`src/rtl/mips_ctrl_pkg.sv`:
```
// State, opcode/funct and control-code definitions shared by the multi-cycle MIPS controller.
package mips_ctrl_pkg;

   typedef enum logic [3:0] {
      S_FETCH    = 4'd0,
      S_DECODE   = 4'd1,
      S_MEM_ADDR = 4'd2,
      S_MEM_RD   = 4'd3,
      S_MEM_WB   = 4'd4,
      S_MEM_WR   = 4'd5,
      S_R_EXEC   = 4'd6,
      S_R_WB     = 4'd7,
      S_I_EXEC   = 4'd8,
      S_I_WB     = 4'd9,
      S_BRANCH   = 4'd10,
      S_JUMP     = 4'd11,
      S_JR       = 4'd12,
      S_TRAP     = 4'd13
   } state_e;

   localparam logic [5:0] OP_RTYPE = 6'h00;
   localparam logic [5:0] OP_J     = 6'h02;
   localparam logic [5:0] OP_BEQ   = 6'h04;
   localparam logic [5:0] OP_BNE   = 6'h05;
   localparam logic [5:0] OP_ADDI  = 6'h08;
   localparam logic [5:0] OP_ORI   = 6'h0D;
   localparam logic [5:0] OP_LW    = 6'h23;
   localparam logic [5:0] OP_SW    = 6'h2B;

   localparam logic [5:0] FN_JR  = 6'h08;
   localparam logic [5:0] FN_ADD = 6'h20;
   localparam logic [5:0] FN_SUB = 6'h22;
   localparam logic [5:0] FN_AND = 6'h24;
   localparam logic [5:0] FN_OR  = 6'h25;
   localparam logic [5:0] FN_SLT = 6'h2A;

   localparam logic [3:0] ALU_AND = 4'b0000;
   localparam logic [3:0] ALU_OR  = 4'b0001;
   localparam logic [3:0] ALU_ADD = 4'b0010;
   localparam logic [3:0] ALU_SUB = 4'b0110;
   localparam logic [3:0] ALU_SLT = 4'b0111;

   localparam logic [1:0] SRCB_RT     = 2'd0;
   localparam logic [1:0] SRCB_FOUR   = 2'd1;
   localparam logic [1:0] SRCB_IMM    = 2'd2;
   localparam logic [1:0] SRCB_IMM_SH = 2'd3;

   localparam logic [1:0] PCSRC_ALU    = 2'd0;
   localparam logic [1:0] PCSRC_ALUOUT = 2'd1;
   localparam logic [1:0] PCSRC_JUMP   = 2'd2;
   localparam logic [1:0] PCSRC_RS     = 2'd3;

   function automatic logic [3:0] funct_to_aluop(input logic [5:0] funct);
      logic [3:0] code;
      case (funct)
         FN_SUB:  code = ALU_SUB;
         FN_AND:  code = ALU_AND;
         FN_OR:   code = ALU_OR;
         FN_SLT:  code = ALU_SLT;
         default: code = ALU_ADD;
      endcase
      return code;
   endfunction

   // Post-DECODE target; any unsupported opcode/funct lands in TRAP.
   function automatic state_e dispatch(input logic [5:0] opcode, input logic [5:0] funct);
      state_e nxt;
      case (opcode)
         OP_RTYPE: begin
            case (funct)
               FN_ADD, FN_SUB, FN_AND, FN_OR, FN_SLT: nxt = S_R_EXEC;
               FN_JR:                                 nxt = S_JR;
               default:                               nxt = S_TRAP;
            endcase
         end
         OP_LW, OP_SW:     nxt = S_MEM_ADDR;
         OP_ADDI, OP_ORI:  nxt = S_I_EXEC;
         OP_BEQ, OP_BNE:   nxt = S_BRANCH;
         OP_J:             nxt = S_JUMP;
         default:          nxt = S_TRAP;
      endcase
      return nxt;
   endfunction

endpackage

```
`src/rtl/mem_wait_timer.sv`:
```
// Counts stalled memory cycles and flags the cycle in which the access runs out of time.
module mem_wait_timer #(
   parameter int MEM_TIMEOUT = 16
) (
   input  logic clk,
   input  logic rst_n,
   input  logic mem_req,
   input  logic mem_ready,
   output logic timeout
);

   localparam int CW = (MEM_TIMEOUT > 2) ? $clog2(MEM_TIMEOUT) : 1;
   localparam logic [CW-1:0] LAST = CW'(MEM_TIMEOUT - 1);

   logic [CW-1:0] count_q;
   logic [CW-1:0] count_d;

   // A ready in the final cycle still completes the access, hence the mem_ready term.
   assign timeout = mem_req && !mem_ready && (count_q == LAST);

   always_comb begin
      count_d = '0;
      if (mem_req && !mem_ready && !timeout) begin
         count_d = count_q + CW'(1);
      end
   end

   always_ff @(posedge clk or negedge rst_n) begin
      if (!rst_n) begin
         count_q <= '0;
      end else begin
         count_q <= count_d;
      end
   end

endmodule

```
`src/rtl/multicycle_ctrl_fsm.sv`:
```
// Multi-cycle MIPS sequencer: one control step per clock, memory stalls on MemReady, sticky traps.
module multicycle_ctrl_fsm
   import mips_ctrl_pkg::*;
#(
   parameter int MEM_TIMEOUT = 16
) (
   input  logic       clk,
   input  logic       rst_n,
   input  logic [5:0] OpCode,
   input  logic [5:0] Funct,
   input  logic       MemReady,
   output logic       PCWrite,
   output logic       PCWriteCond,
   output logic       BranchNeq,
   output logic       IorD,
   output logic       MemRdEn,
   output logic       MemWrEn,
   output logic       IRWrite,
   output logic       MemtoReg,
   output logic       RegDst,
   output logic       RegWrEn,
   output logic       ALUSrcA,
   output logic [1:0] ALUSrcB,
   output logic       ZeroExt,
   output logic [3:0] ALUOp,
   output logic [1:0] PCSource,
   output logic       InvalidInst,
   output logic       BusError
);

   // Memory handshake: a request (MemRdEn/MemWrEn) is held every cycle of the access state;
   // the access completes in the cycle MemReady=1 and MemReady is ignored in all other states.

   state_e     state_q, state_d;
   logic [5:0] op_q, op_d;
   logic [5:0] funct_q, funct_d;
   logic       inv_q, inv_d;
   logic       bus_q, bus_d;
   logic       mem_req;
   logic       mem_timeout;

   assign mem_req = (state_q == S_FETCH) || (state_q == S_MEM_RD) || (state_q == S_MEM_WR);

   mem_wait_timer #(
      .MEM_TIMEOUT(MEM_TIMEOUT)
   ) u_timer (
      .clk      (clk),
      .rst_n    (rst_n),
      .mem_req  (mem_req),
      .mem_ready(MemReady),
      .timeout  (mem_timeout)
   );

   always_comb begin
      state_d = state_q;
      op_d    = op_q;
      funct_d = funct_q;
      inv_d   = inv_q;
      bus_d   = bus_q;
      case (state_q)
         S_FETCH: begin
            if (MemReady) begin
               state_d = S_DECODE;
            end else if (mem_timeout) begin
               state_d = S_TRAP;
               bus_d   = 1'b1;
            end
         end
         S_DECODE: begin
            op_d    = OpCode;
            funct_d = Funct;
            state_d = dispatch(OpCode, Funct);
            if (state_d == S_TRAP) begin
               inv_d = 1'b1;
            end
         end
         S_MEM_ADDR: state_d = (op_q == OP_LW) ? S_MEM_RD : S_MEM_WR;
         S_MEM_RD, S_MEM_WR: begin
            if (MemReady) begin
               state_d = (state_q == S_MEM_RD) ? S_MEM_WB : S_FETCH;
            end else if (mem_timeout) begin
               state_d = S_TRAP;
               bus_d   = 1'b1;
            end
         end
         S_R_EXEC: state_d = S_R_WB;
         S_I_EXEC: state_d = S_I_WB;
         S_MEM_WB, S_R_WB, S_I_WB, S_BRANCH, S_JUMP, S_JR: state_d = S_FETCH;
         S_TRAP:   state_d = S_TRAP;
         default:  state_d = S_TRAP;
      endcase
   end

   // Decoded from state only; the FETCH load strobes additionally qualify on MemReady so IR/PC
   // capture exactly once, at the edge that ends the fetch.
   always_comb begin
      PCWrite     = 1'b0;
      PCWriteCond = 1'b0;
      BranchNeq   = 1'b0;
      IorD        = 1'b0;
      MemRdEn     = 1'b0;
      MemWrEn     = 1'b0;
      IRWrite     = 1'b0;
      MemtoReg    = 1'b0;
      RegDst      = 1'b0;
      RegWrEn     = 1'b0;
      ALUSrcA     = 1'b0;
      ALUSrcB     = SRCB_RT;
      ZeroExt     = 1'b0;
      ALUOp       = ALU_AND;
      PCSource    = PCSRC_ALU;
      case (state_q)
         S_FETCH: begin
            MemRdEn  = 1'b1;
            ALUSrcB  = SRCB_FOUR;
            ALUOp    = ALU_ADD;
            IRWrite  = MemReady;
            PCWrite  = MemReady;
         end
         S_DECODE: begin
            ALUSrcB = SRCB_IMM_SH;
            ALUOp   = ALU_ADD;
         end
         S_MEM_ADDR: begin
            ALUSrcA = 1'b1;
            ALUSrcB = SRCB_IMM;
            ALUOp   = ALU_ADD;
         end
         S_MEM_RD: begin
            IorD    = 1'b1;
            MemRdEn = 1'b1;
         end
         S_MEM_WR: begin
            IorD    = 1'b1;
            MemWrEn = 1'b1;
         end
         S_MEM_WB: begin
            MemtoReg = 1'b1;
            RegWrEn  = 1'b1;
         end
         S_R_EXEC: begin
            ALUSrcA = 1'b1;
            ALUOp   = funct_to_aluop(funct_q);
         end
         S_R_WB: begin
            RegDst  = 1'b1;
            RegWrEn = 1'b1;
         end
         S_I_EXEC: begin
            ALUSrcA = 1'b1;
            ALUSrcB = SRCB_IMM;
            ZeroExt = (op_q == OP_ORI);
            ALUOp   = (op_q == OP_ORI) ? ALU_OR : ALU_ADD;
         end
         S_I_WB: RegWrEn = 1'b1;
         S_BRANCH: begin
            ALUSrcA     = 1'b1;
            ALUOp       = ALU_SUB;
            PCWriteCond = 1'b1;
            PCSource    = PCSRC_ALUOUT;
            BranchNeq   = (op_q == OP_BNE);
         end
         S_JUMP: begin
            PCWrite  = 1'b1;
            PCSource = PCSRC_JUMP;
         end
         S_JR: begin
            PCWrite  = 1'b1;
            PCSource = PCSRC_RS;
         end
         default: ;
      endcase
   end

   assign InvalidInst = inv_q;
   assign BusError    = bus_q;

   always_ff @(posedge clk or negedge rst_n) begin
      if (!rst_n) begin
         state_q <= S_FETCH;
         op_q    <= '0;
         funct_q <= '0;
         inv_q   <= 1'b0;
         bus_q   <= 1'b0;
      end else begin
         state_q <= state_d;
         op_q    <= op_d;
         funct_q <= funct_d;
         inv_q   <= inv_d;
         bus_q   <= bus_d;
      end
   end

endmodule

```
`config.mk`:
```
export PLATFORM = ihp-sg13g2
export DESIGN_NAME = multicycle_ctrl_fsm
export DESIGN_NICKNAME = d
export VERILOG_FILES = /design/src/rtl/mips_ctrl_pkg.sv /design/src/rtl/mem_wait_timer.sv /design/src/rtl/multicycle_ctrl_fsm.sv
export SDC_FILE = /design/constraint.sdc
export NUM_CORES = 1
export LEC_CHECK = 0
export BUFFER_PORTS_ARGS = -buffer_cell sg13g2_buf_4
export CAP_MARGIN = 20
export CORE_MARGIN = 22
export CORE_UTILIZATION = 40
export CTS_CLUSTER_DIAMETER = 100
export DETAILED_ROUTE_END_ITERATION = 8
export PLACE_DENSITY_LB_ADDON = 0.05
export SETUP_SLACK_MARGIN = 0.5
export SYNTH_ARGS = -nofsm -noshare
export SYNTH_HDL_FRONTEND = slang
export SYNTH_SLANG_ARGS = --single-unit
```
`constraint.sdc`:
```
create_clock -name clk -period 1.5 [get_ports clk]
set_input_delay 0.15 -clock clk [delete_from_list [all_inputs] [get_ports clk]]
set_output_delay 0.15 -clock clk [all_outputs]
set_load 0.1 [all_outputs]
```
==> load_flow_metrics.sql, run 1 <==
INSERT INTO impl_metrics (metric_group, metric, value, unit) VALUES
('clocking', 'worst_setup_hold_path_clk_slew', '40', 'ps'),
('logic_synthesis', 'synth.distinct_cells', '34', ''),
('finish', 'antenna_cells_inserted', '0', ''),
('floorplan', 'die_h', '126.1', 'um'),
('sta', 'finalWorstPathRequiredPeriod', '1350', 'ps'),
('global_routing', 'number_of_antenna_violations_at_the_first_check_in_global_routing', '0', ''),
('placed_design', 'post-place-cells', '221', ''),
('clocking', 'cts_buffers', '5', ''),
('flow_run', 'max_cap_viol_count', '0', ''),
('floorplan', 'rows', '21', ''),
('sta', 'max_slew_violation_count', '0', ''),
('detailed_routing', 'remaining_drc_errors', '0', ''),
('power', 'static-leakage-power', '174.8', 'nW'),
('finish', 'post-route-util', '69.44', '%'),
('floorplan', 'starting_density_of_the_core', '41.60', '%'),
('sta', 'setup_slack', '150.4', 'ps'),
('floorplan', 'n_tap_cell', '0', ''),
('setup_path', 'worst-path-max-fanout', '2', ''),
('global_routing', 'grt.total_usage', '5.994', '%'),
('sta', 'worstMarginPinSlew', '236.1', 'ps'),
('finish', 'final-instance-count-excl-fill', '286', ''),
('sta', 'clock.fmax', '741.0', 'MHz'),
('floorplan', 'die-width', '126.1', 'um'),
('run_status', 'run_status', 'finished clean', ''),
('detailed_routing', 'post_drt_via_cell_ratio', '6.168', ''),
('setup_path', 'critical_path_arrival', '1200', 'ps'),
('detailed_routing', 'drtPass1Iterations', '4', ''),
('finish', 'number_of_nets_at_the_end_of_the_flow', '301', ''),
('global_routing', 'overflow', '0', ''),
('placed_design', 'place.detailed.hpwl', '4944', 'um'),
('logic_synthesis', 'synthDominantAreaCellType', 'sg13g2_dfrbpq_1', ''),
('sta', 'final-hold-violation-count', '0', ''),
('sta', 'min_period_over_period', '89.97', '%'),
('detailed_routing', 'detail_route.wl_per_cell', '26.60', 'um'),
('clocking', 'ctsRootBufferMaster', 'sg13g2_buf_4', ''),
('clocking', 'clk_path_buf_depth', '2', ''),
('logic_synthesis', 'netlist_instances', '180', ''),
('setup_path', 'endpoint_kind_of_the_worst_setup_timing_path', 'output pin', ''),
('detailed_routing', 'finalWirelength', '7609', 'um'),
('logic_synthesis', 'syn_area_per_cell', '14.97', 'um^2'),
('logic_synthesis', 'yosys_warnings', '1', ''),
('detailed_routing', 'drtAntennaViolNets', '0', ''),
('logic_synthesis', 'synth_top_area_share', '40.00', '%'),
('logic_synthesis', 'synth.area.top_cells', 'sg13g2_dfrbpq_1 (40%), sg13g2_mux2_1 (7.4%), sg13g2_o21ai_1 (5.7%), sg13g2_nor2_1 (4.8%), sg13g2_nor3_1 (4.0%)', ''),
('placed_design', 'gpl.final_weighted_congestion', '0.5029', ''),
('floorplan', 'floorplan.die_area', '15890', 'um^2'),
('setup_path', 'crit_chain', 'nand2b_2, nor3_2, nand3_1, buf_1, a22oi_1, o21ai_1, buf_8', ''),
('min_path', 'worstHoldPathType', 'in -> reg', ''),
('clocking', 'htree_levels', '2', ''),
('placed_design', 'dp_slack', '278.6', 'ps'),
('setup_path', 'timing.critical_path.slowest_cell_delay', '180', 'ps'),
('logic_synthesis', 'yosysMostFrequentCell', 'sg13g2_dfrbpq_1', ''),
('logic_synthesis', 'synth_fp_nets', '195', ''),
('logic_synthesis', 'seq_area_frac_synth', '40.00', '%'),
('placed_design', 'port-buffer-count', '35', ''),
('detailed_routing', 'routed_vias', '1764', ''),
('global_routing', 'vias_in_the_first_global_route', '1618', ''),
('setup_path', 'worst_ep_required_time', '1350', 'ps'),
('sta', 'fanout_violations', '0', ''),
('logic_synthesis', 'synth-seq-cells', '22', ''),
('floorplan', 'fp.coreArea', '6477', 'um^2'),
('sta', 'setup_tns', '0', 'ps'),
('global_routing', 'grt_pass1_wl', '10560', 'um'),
('finish', 'layout-drive-gt1-share', '40.21', '%'),
('logic_synthesis', 'synth.cell_area', '2694', 'um^2'),
('power', 'power_density', '898.1', 'nW/um^2'),
('sta', 'worst_clock_skew', '3.730', 'ps'),
('detailed_routing', 'drt_first_iter_violations', '74', ''),
('finish', 'fillers', '292', ''),
('setup_path', 'startpoint_class', 'register', ''),
('clocking', 'number_of_sinks_on_the_clock_net', '22', '');
-- routing by layer --
| layer | up-vias | GRT usage, % | routed length (um) |
|---|---|---|---|
| Metal1 | 856 | - | - |
| Metal2 | 831 | 16.13 | 4150 |
| Metal3 | 77 | 8.624 | 3054 |
| Metal4 | 0 | 0.2087 | 405 |
| Metal5 | - | 0 | 0 |
-- cell usage in the layout (no fill, tap or decap), types with 6 or more instances in the layout --
master	netlist	routed
sg13g2_nand2b_1	7	6
sg13g2_nor2_1	18	7
sg13g2_buf_2	3	8
sg13g2_buf_4	1	22
sg13g2_mux2_1	11	11
sg13g2_nand2_1	13	9
sg13g2_inv_1	9	9
sg13g2_nor2_2	1	12
sg13g2_nor3_2	0	6
sg13g2_buf_1	3	42
sg13g2_o21ai_1	17	17
sg13g2_nor3_1	12	6
sg13g2_dfrbpq_1	22	18
sg13g2_buf_8	2	38
-- final timing paths --
kind / start / endpoint / slack (ps) / depth (start not counted)
max: op_q[4]$_DFFE_PN0P_ / ALUOp[1] / 150 / 7
min: MemReady / state_q[2]$_DFF_PN0_ / 150 / 2
max reg2reg: state_q[2]$_DFF_PN0_ / state_q[1]$_DFF_PN0_ / 280 / 8
min reg2reg: BusError$_DFFE_PN0P_ / BusError$_DFFE_PN0P_ / 290 / 1
max in group asynchronous: rst_n / funct_q[2]$_DFFE_PN0P_ / 1030 / 2
min in group asynchronous: rst_n / op_q[5]$_DFFE_PN0P_ / 170 / 1
-- power by group --
| part | internal [mW] | switching [mW] | total, mW |
|---|---|---|---|
| clock | 0.127 | 0.130 | 0.257 |
| sequential | 1.10 | 0.125 | 1.23 |
| combinational | 1.26 | 1.30 | 2.56 |
| total | 2.48 | 1.56 | 4.04 |
-- kinds of logic after synthesis --
group / Yosys count / synth area share (%)
simple gates: 87 / 30.24
flops: 22 / 40.00
buf+inv: 18 / 5.926
other cells: 1 / 0.2694
compound gates: 33 / 11.85
mux: 11 / 7.408
xor+xnor: 8 / 4.310
-- final cells by class --
type	instances	area, um^2	area share, %
timing repair buffer	108	1657	36.83
multi-input combinational	139	1598	35.54
sequential	22	1085	24.12
clock buffer	5	72.58	1.614
inverter	9	67.13	1.493
clock inverter	2	10.89	0.2420
tie	1	7.258	0.1614
-- timing repair --
action / 4_1_cts / 5_1_grt
setup endpoints to repair: 31 / 37
setup buffers: 40 / 18
gates resized for setup: 64 / 31
pin swaps: 22 / 27
-- metrics by stage --
| stage | hold slack [ps] | power [mW] | area, um^2 |
|---|---|---|---|
| final | 150.6 | 4.040 | 4498 |
| after global routing | 141.6 | 4.206 | 4498 |
| after CTS | 138.6 | 3.641 | 4126 |
| after detailed placement | 278.8 | 2.845 | 3306 |
| after global placement | 277.3 | 2.829 | 3306 |
| after floorplan | 231.5 | 2.519 | 2861 |
-- sequential cells by signal, indices dropped and copies added, names as in the netlist --
signal           flops
BusError             1
u_timer.count_q      4
funct_q              6
op_q                 6
InvalidInst          1
state_q              4
-- worst max-delay path, delay by kind of cell, from the launching register on --
family	cells	cell delay (ps)
AO/OA/AOI/OAI	2	210
buffers and inverters	2	250
AND/OR/NAND/NOR	3	370
flip-flops	1	180
Note: power is estimated with default switching activity, not from simulation.
==> run 2: changes to the inputs <==
--- a/config.mk
+++ b/config.mk
@@ -12,4 +12,5 @@
 export CTS_CLUSTER_DIAMETER = 100
 export DETAILED_ROUTE_END_ITERATION = 8
+export MAX_ROUTING_LAYER = Metal4
 export PLACE_DENSITY_LB_ADDON = 0.05
 export SETUP_SLACK_MARGIN = 0.5
==> constraint.sdc (replaced) <==
create_clock -name clk -period 1.5 [get_ports clk]
set_input_delay 0.3 -clock clk [delete_from_list [all_inputs] [get_ports clk]]
set_output_delay 0.3 -clock clk [all_outputs]
set_load 0.1 [all_outputs]
==> run 2 against run 1 <==
  * Final cell count fell by 4.2%
  * Clock-buffer cell count rose by 1
  * Largest power group unchanged
  * Sequential share of layout area rose by 0.65 points
  * Largest cell class is now multi-input combinational cells
==> load_flow_metrics.sql, run 2 (synthesis gave the netlist of run 1 again) <==
INSERT INTO impl_metrics (metric_group, metric, value, unit) VALUES
('power', 'static-leakage-power', '179.6', 'nW'),
('detailed_routing', 'routed_vias', '1613', ''),
('placed_design', 'port-buffer-count', '35', ''),
('detailed_routing', 'drtAntennaViolNets', '0', ''),
('global_routing', 'grt_pass1_wl', '10480', 'um'),
('sta', 'clock.fmax', '681.6', 'MHz'),
('setup_path', 'worstSetupPathType', 'reg -> out', ''),
('clocking', 'ctsRootBufferMaster', 'sg13g2_buf_4', ''),
('sta', 'timing.slew.headroom', '88.97', '%'),
('finish', 'final_cell_mix', 'sg13g2_buf_1 (35), sg13g2_buf_8 (26), sg13g2_buf_4 (22), sg13g2_dfrbpq_1 (17), sg13g2_o21ai_1 (17)', ''),
('finish', 'syn_to_final_growth', '62.83', '%'),
('sta', 'max_slew_violation_count', '0', ''),
('sta', 'finalWorstPathRequiredPeriod', '1467', 'ps'),
('sta', 'rsz_0062_raised_after_global_routing', 'yes', ''),
('min_path', 'worstHoldPathType', 'in -> async', ''),
('setup_path', 'startpoint_class', 'register', ''),
('global_routing', 'vias_in_the_first_global_route', '1591', ''),
('sta', 'worst_clock_skew', '7.058', 'ps'),
('placed_design', 'dpl-instance-area', '3293', 'um^2'),
('sta', 'final-hold-violation-count', '0', ''),
('power', 'max-vdd-ir-drop', '6.268', 'mV'),
('sta', 'worstMarginPinSlew', '276.5', 'ps'),
('finish', 'most_frequent_standard_cell_in_the_layout_excluding_fill_and_tap_cells', 'sg13g2_buf_1', ''),
('floorplan', 'fp.coreArea', '6477', 'um^2'),
('floorplan', 'floorplan.die_area', '15890', 'um^2'),
('detailed_routing', 'metal3_length', '2900', 'um'),
('detailed_routing', 'drt_first_iter_violations', '46', ''),
('clocking', 'cts_buffers', '5', ''),
('finish', 'stdcell_area', '4387', 'um^2'),
('finish', 'fillers', '309', ''),
('floorplan', 'starting_density_of_the_core', '41.60', '%'),
('finish', 'largestRegisters', 'funct_q (6), op_q (6)', ''),
('clocking', 'tritoncts_clock_tree', 'done', ''),
('detailed_routing', 'metal4_length', '71', 'um'),
('detailed_routing', 'detail_route.wl_per_cell', '25.51', 'um'),
('detailed_routing', 'detail_route.wirelength.metal2', '4019', 'um'),
('floorplan', 'boundaryPins', '37', ''),
('placed_design', 'place.detailed.hpwl', '4843', 'um'),
('sta', 'setup_slack', '32.78', 'ps'),
('sta', 'fanout_violations', '0', ''),
('clocking', 'clk_path_buf_depth', '2', ''),
('sta', 'min_period_over_period', '97.81', '%'),
('finish', 'layout-drive-gt1-share', '39.42', '%'),
('sta', 'final.hold.worst_slack', '286.1', 'ps'),
('global_routing', 'gr-usage-metal4', '0', '%'),
('global_routing', 'grt.total_usage', '8.270', '%'),
('setup_path', 'endpoint_kind_of_the_worst_setup_timing_path', 'output pin', ''),
('setup_path', 'worst_path_max_delay_cell', 'sg13g2_dfrbpq_1', ''),
('floorplan', 'rows', '21', ''),
('global_routing', 'gr-max-usage-layer', 'Metal2', ''),
('detailed_routing', 'finalWirelength', '6991', 'um'),
('flow_run', 'max_cap_viol_count', '0', ''),
('sta', 'timing.final.setup_violations', '0', ''),
('floorplan', 'die-width', '126.1', 'um'),
('placed_design', 'gpl.final_weighted_congestion', '0.6041', ''),
('global_routing', 'metal3_usage', '8.624', '%'),
('setup_path', 'worst-path-max-fanout', '2', ''),
('finish', 'antenna_cells_inserted', '0', ''),
('placed_design', 'dp_slack', '202.1', 'ps'),
('setup_path', 'critical_path_arrival', '1170', 'ps'),
('global_routing', 'largest_net_degree_at_the_start_of_global_routing', '9', ''),
('setup_path', 'timing.critical_path.slowest_cell_delay', '190', 'ps'),
('clocking', 'worst_setup_hold_path_clk_slew', '50', 'ps'),
('clocking', 'clock_insertion_delay_at_the_later_pin_of_the_skew_report', '190', 'ps'),
('detailed_routing', 'drtPass1Iterations', '4', ''),
('run_status', 'run_status', 'finished clean', ''),
('finish', 'number_of_nets_at_the_end_of_the_flow', '288', ''),
('global_routing', 'global_route.usage.metal2', '16.07', '%'),
('setup_path', 'setup.reg_to_reg.worst_slack', '270', 'ps'),
('detailed_routing', 'remaining_drc_errors', '0', ''),
('power', 'power_density', '879.4', 'nW/um^2'),
('detailed_routing', 'post_drt_via_cell_ratio', '5.887', ''),
('setup_path', 'worstPathBufferInverterCount', '2', ''),
('setup_path', 'crit_chain', 'nand2b_1, nor3_2, nand3_1, buf_1, a22oi_1, o21ai_1, buf_8', ''),
('floorplan', 'n_tap_cell', '0', ''),
('clocking', 'number_of_sinks_on_the_clock_net', '22', ''),
('setup_path', 'worst_ep_required_time', '1200', 'ps'),
('setup_path', 'crit_family', 'simple AND/OR/NAND/NOR gates', ''),
('clocking', 'htree_levels', '2', ''),
('global_routing', 'number_of_antenna_violations_at_the_first_check_in_global_routing', '0', ''),
('global_routing', 'overflow', '0', ''),
('floorplan', 'die_h', '126.1', 'um');
run 2: cell types whose count changed in the layout (fill, tap and decap cells not counted), sizes merged:
cell,previous run,this run
buf,113,101
run 2: worst paths after layout:
path | to | depth (start not counted) | startpoint
worst max-delay path | ALUOp[1] | 7 | op_q[4]$_DFFE_PN0P_
worst min-delay path | state_q[3]$_DFF_PN0_ | 1 | rst_n
worst max register to register | state_q[0]$_DFF_PN0_ | 11 | state_q[2]$_DFF_PN0_
worst min register to register | funct_q[5]$_DFFE_PN0P_ | 2 | funct_q[5]$_DFFE_PN0P_
max in group asynchronous | funct_q[0]$_DFFE_PN0P_ | 2 | rst_n
min in group clk | funct_q[5]$_DFFE_PN0P_ | 2 | funct_q[5]$_DFFE_PN0P_
run 2: final cells by class:
class	count	area, um^2	share of cell area (%)
tie	1	7.258	0.1654
timing repair buffer	95	1560	35.57
sequential	22	1087	24.77
inverter	9	59.88	1.365
clock inverter	2	10.89	0.2481
clock buffer	6	79.83	1.820
multi-input combinational	139	1582	36.06
run 2: repair_timing:
| item | 4_1_cts | 5_1_grt |
|---|---|---|
| setup buffers | 36 | 11 |
| pin swaps | 18 | 16 |
| setup endpoints to repair | 41 | 41 |
| hold buffers | 0 | 0 |
| gates resized for setup | 52 | 27 |
| cloned | 0 | 0 |
run 2: power by group:
part	internal, mW	switching [mW]
logic	1.13	1.22
registers	1.10	0.144
clock network	0.134	0.132
run 2: layer usage:
layer	share of wire, %	up-vias
Metal3	41	22
Metal1	-	834
Metal4	1.0	0
Metal2	57	757
Metal5	0	-
run 2: stage by stage:
stage                     utilization (%)  TNS [ps]  total power [mW]  cells
final                               67.73         0             3.858    274
after global routing                67.73    -172.9             4.031    274
after CTS                           62.21         0             3.530    263
after detailed placement            50.84         0             2.839    219
after global placement              50.84         0             2.820    219
after floorplan                         -    -544.4             2.549    180
run 2: worst register-to-register path: stages, from the launching register on:
cell and delay [ps]:
sg13g2_dfrbpq_2 210, sg13g2_buf_2 90, sg13g2_buf_8 80, sg13g2_buf_8 70, sg13g2_nor2_2 50, sg13g2_buf_2 80, sg13g2_nand2_2 90, sg13g2_buf_1 90
sg13g2_nor3_1 110, sg13g2_a22oi_1 110, sg13g2_buf_1 100, sg13g2_nand3_1 40
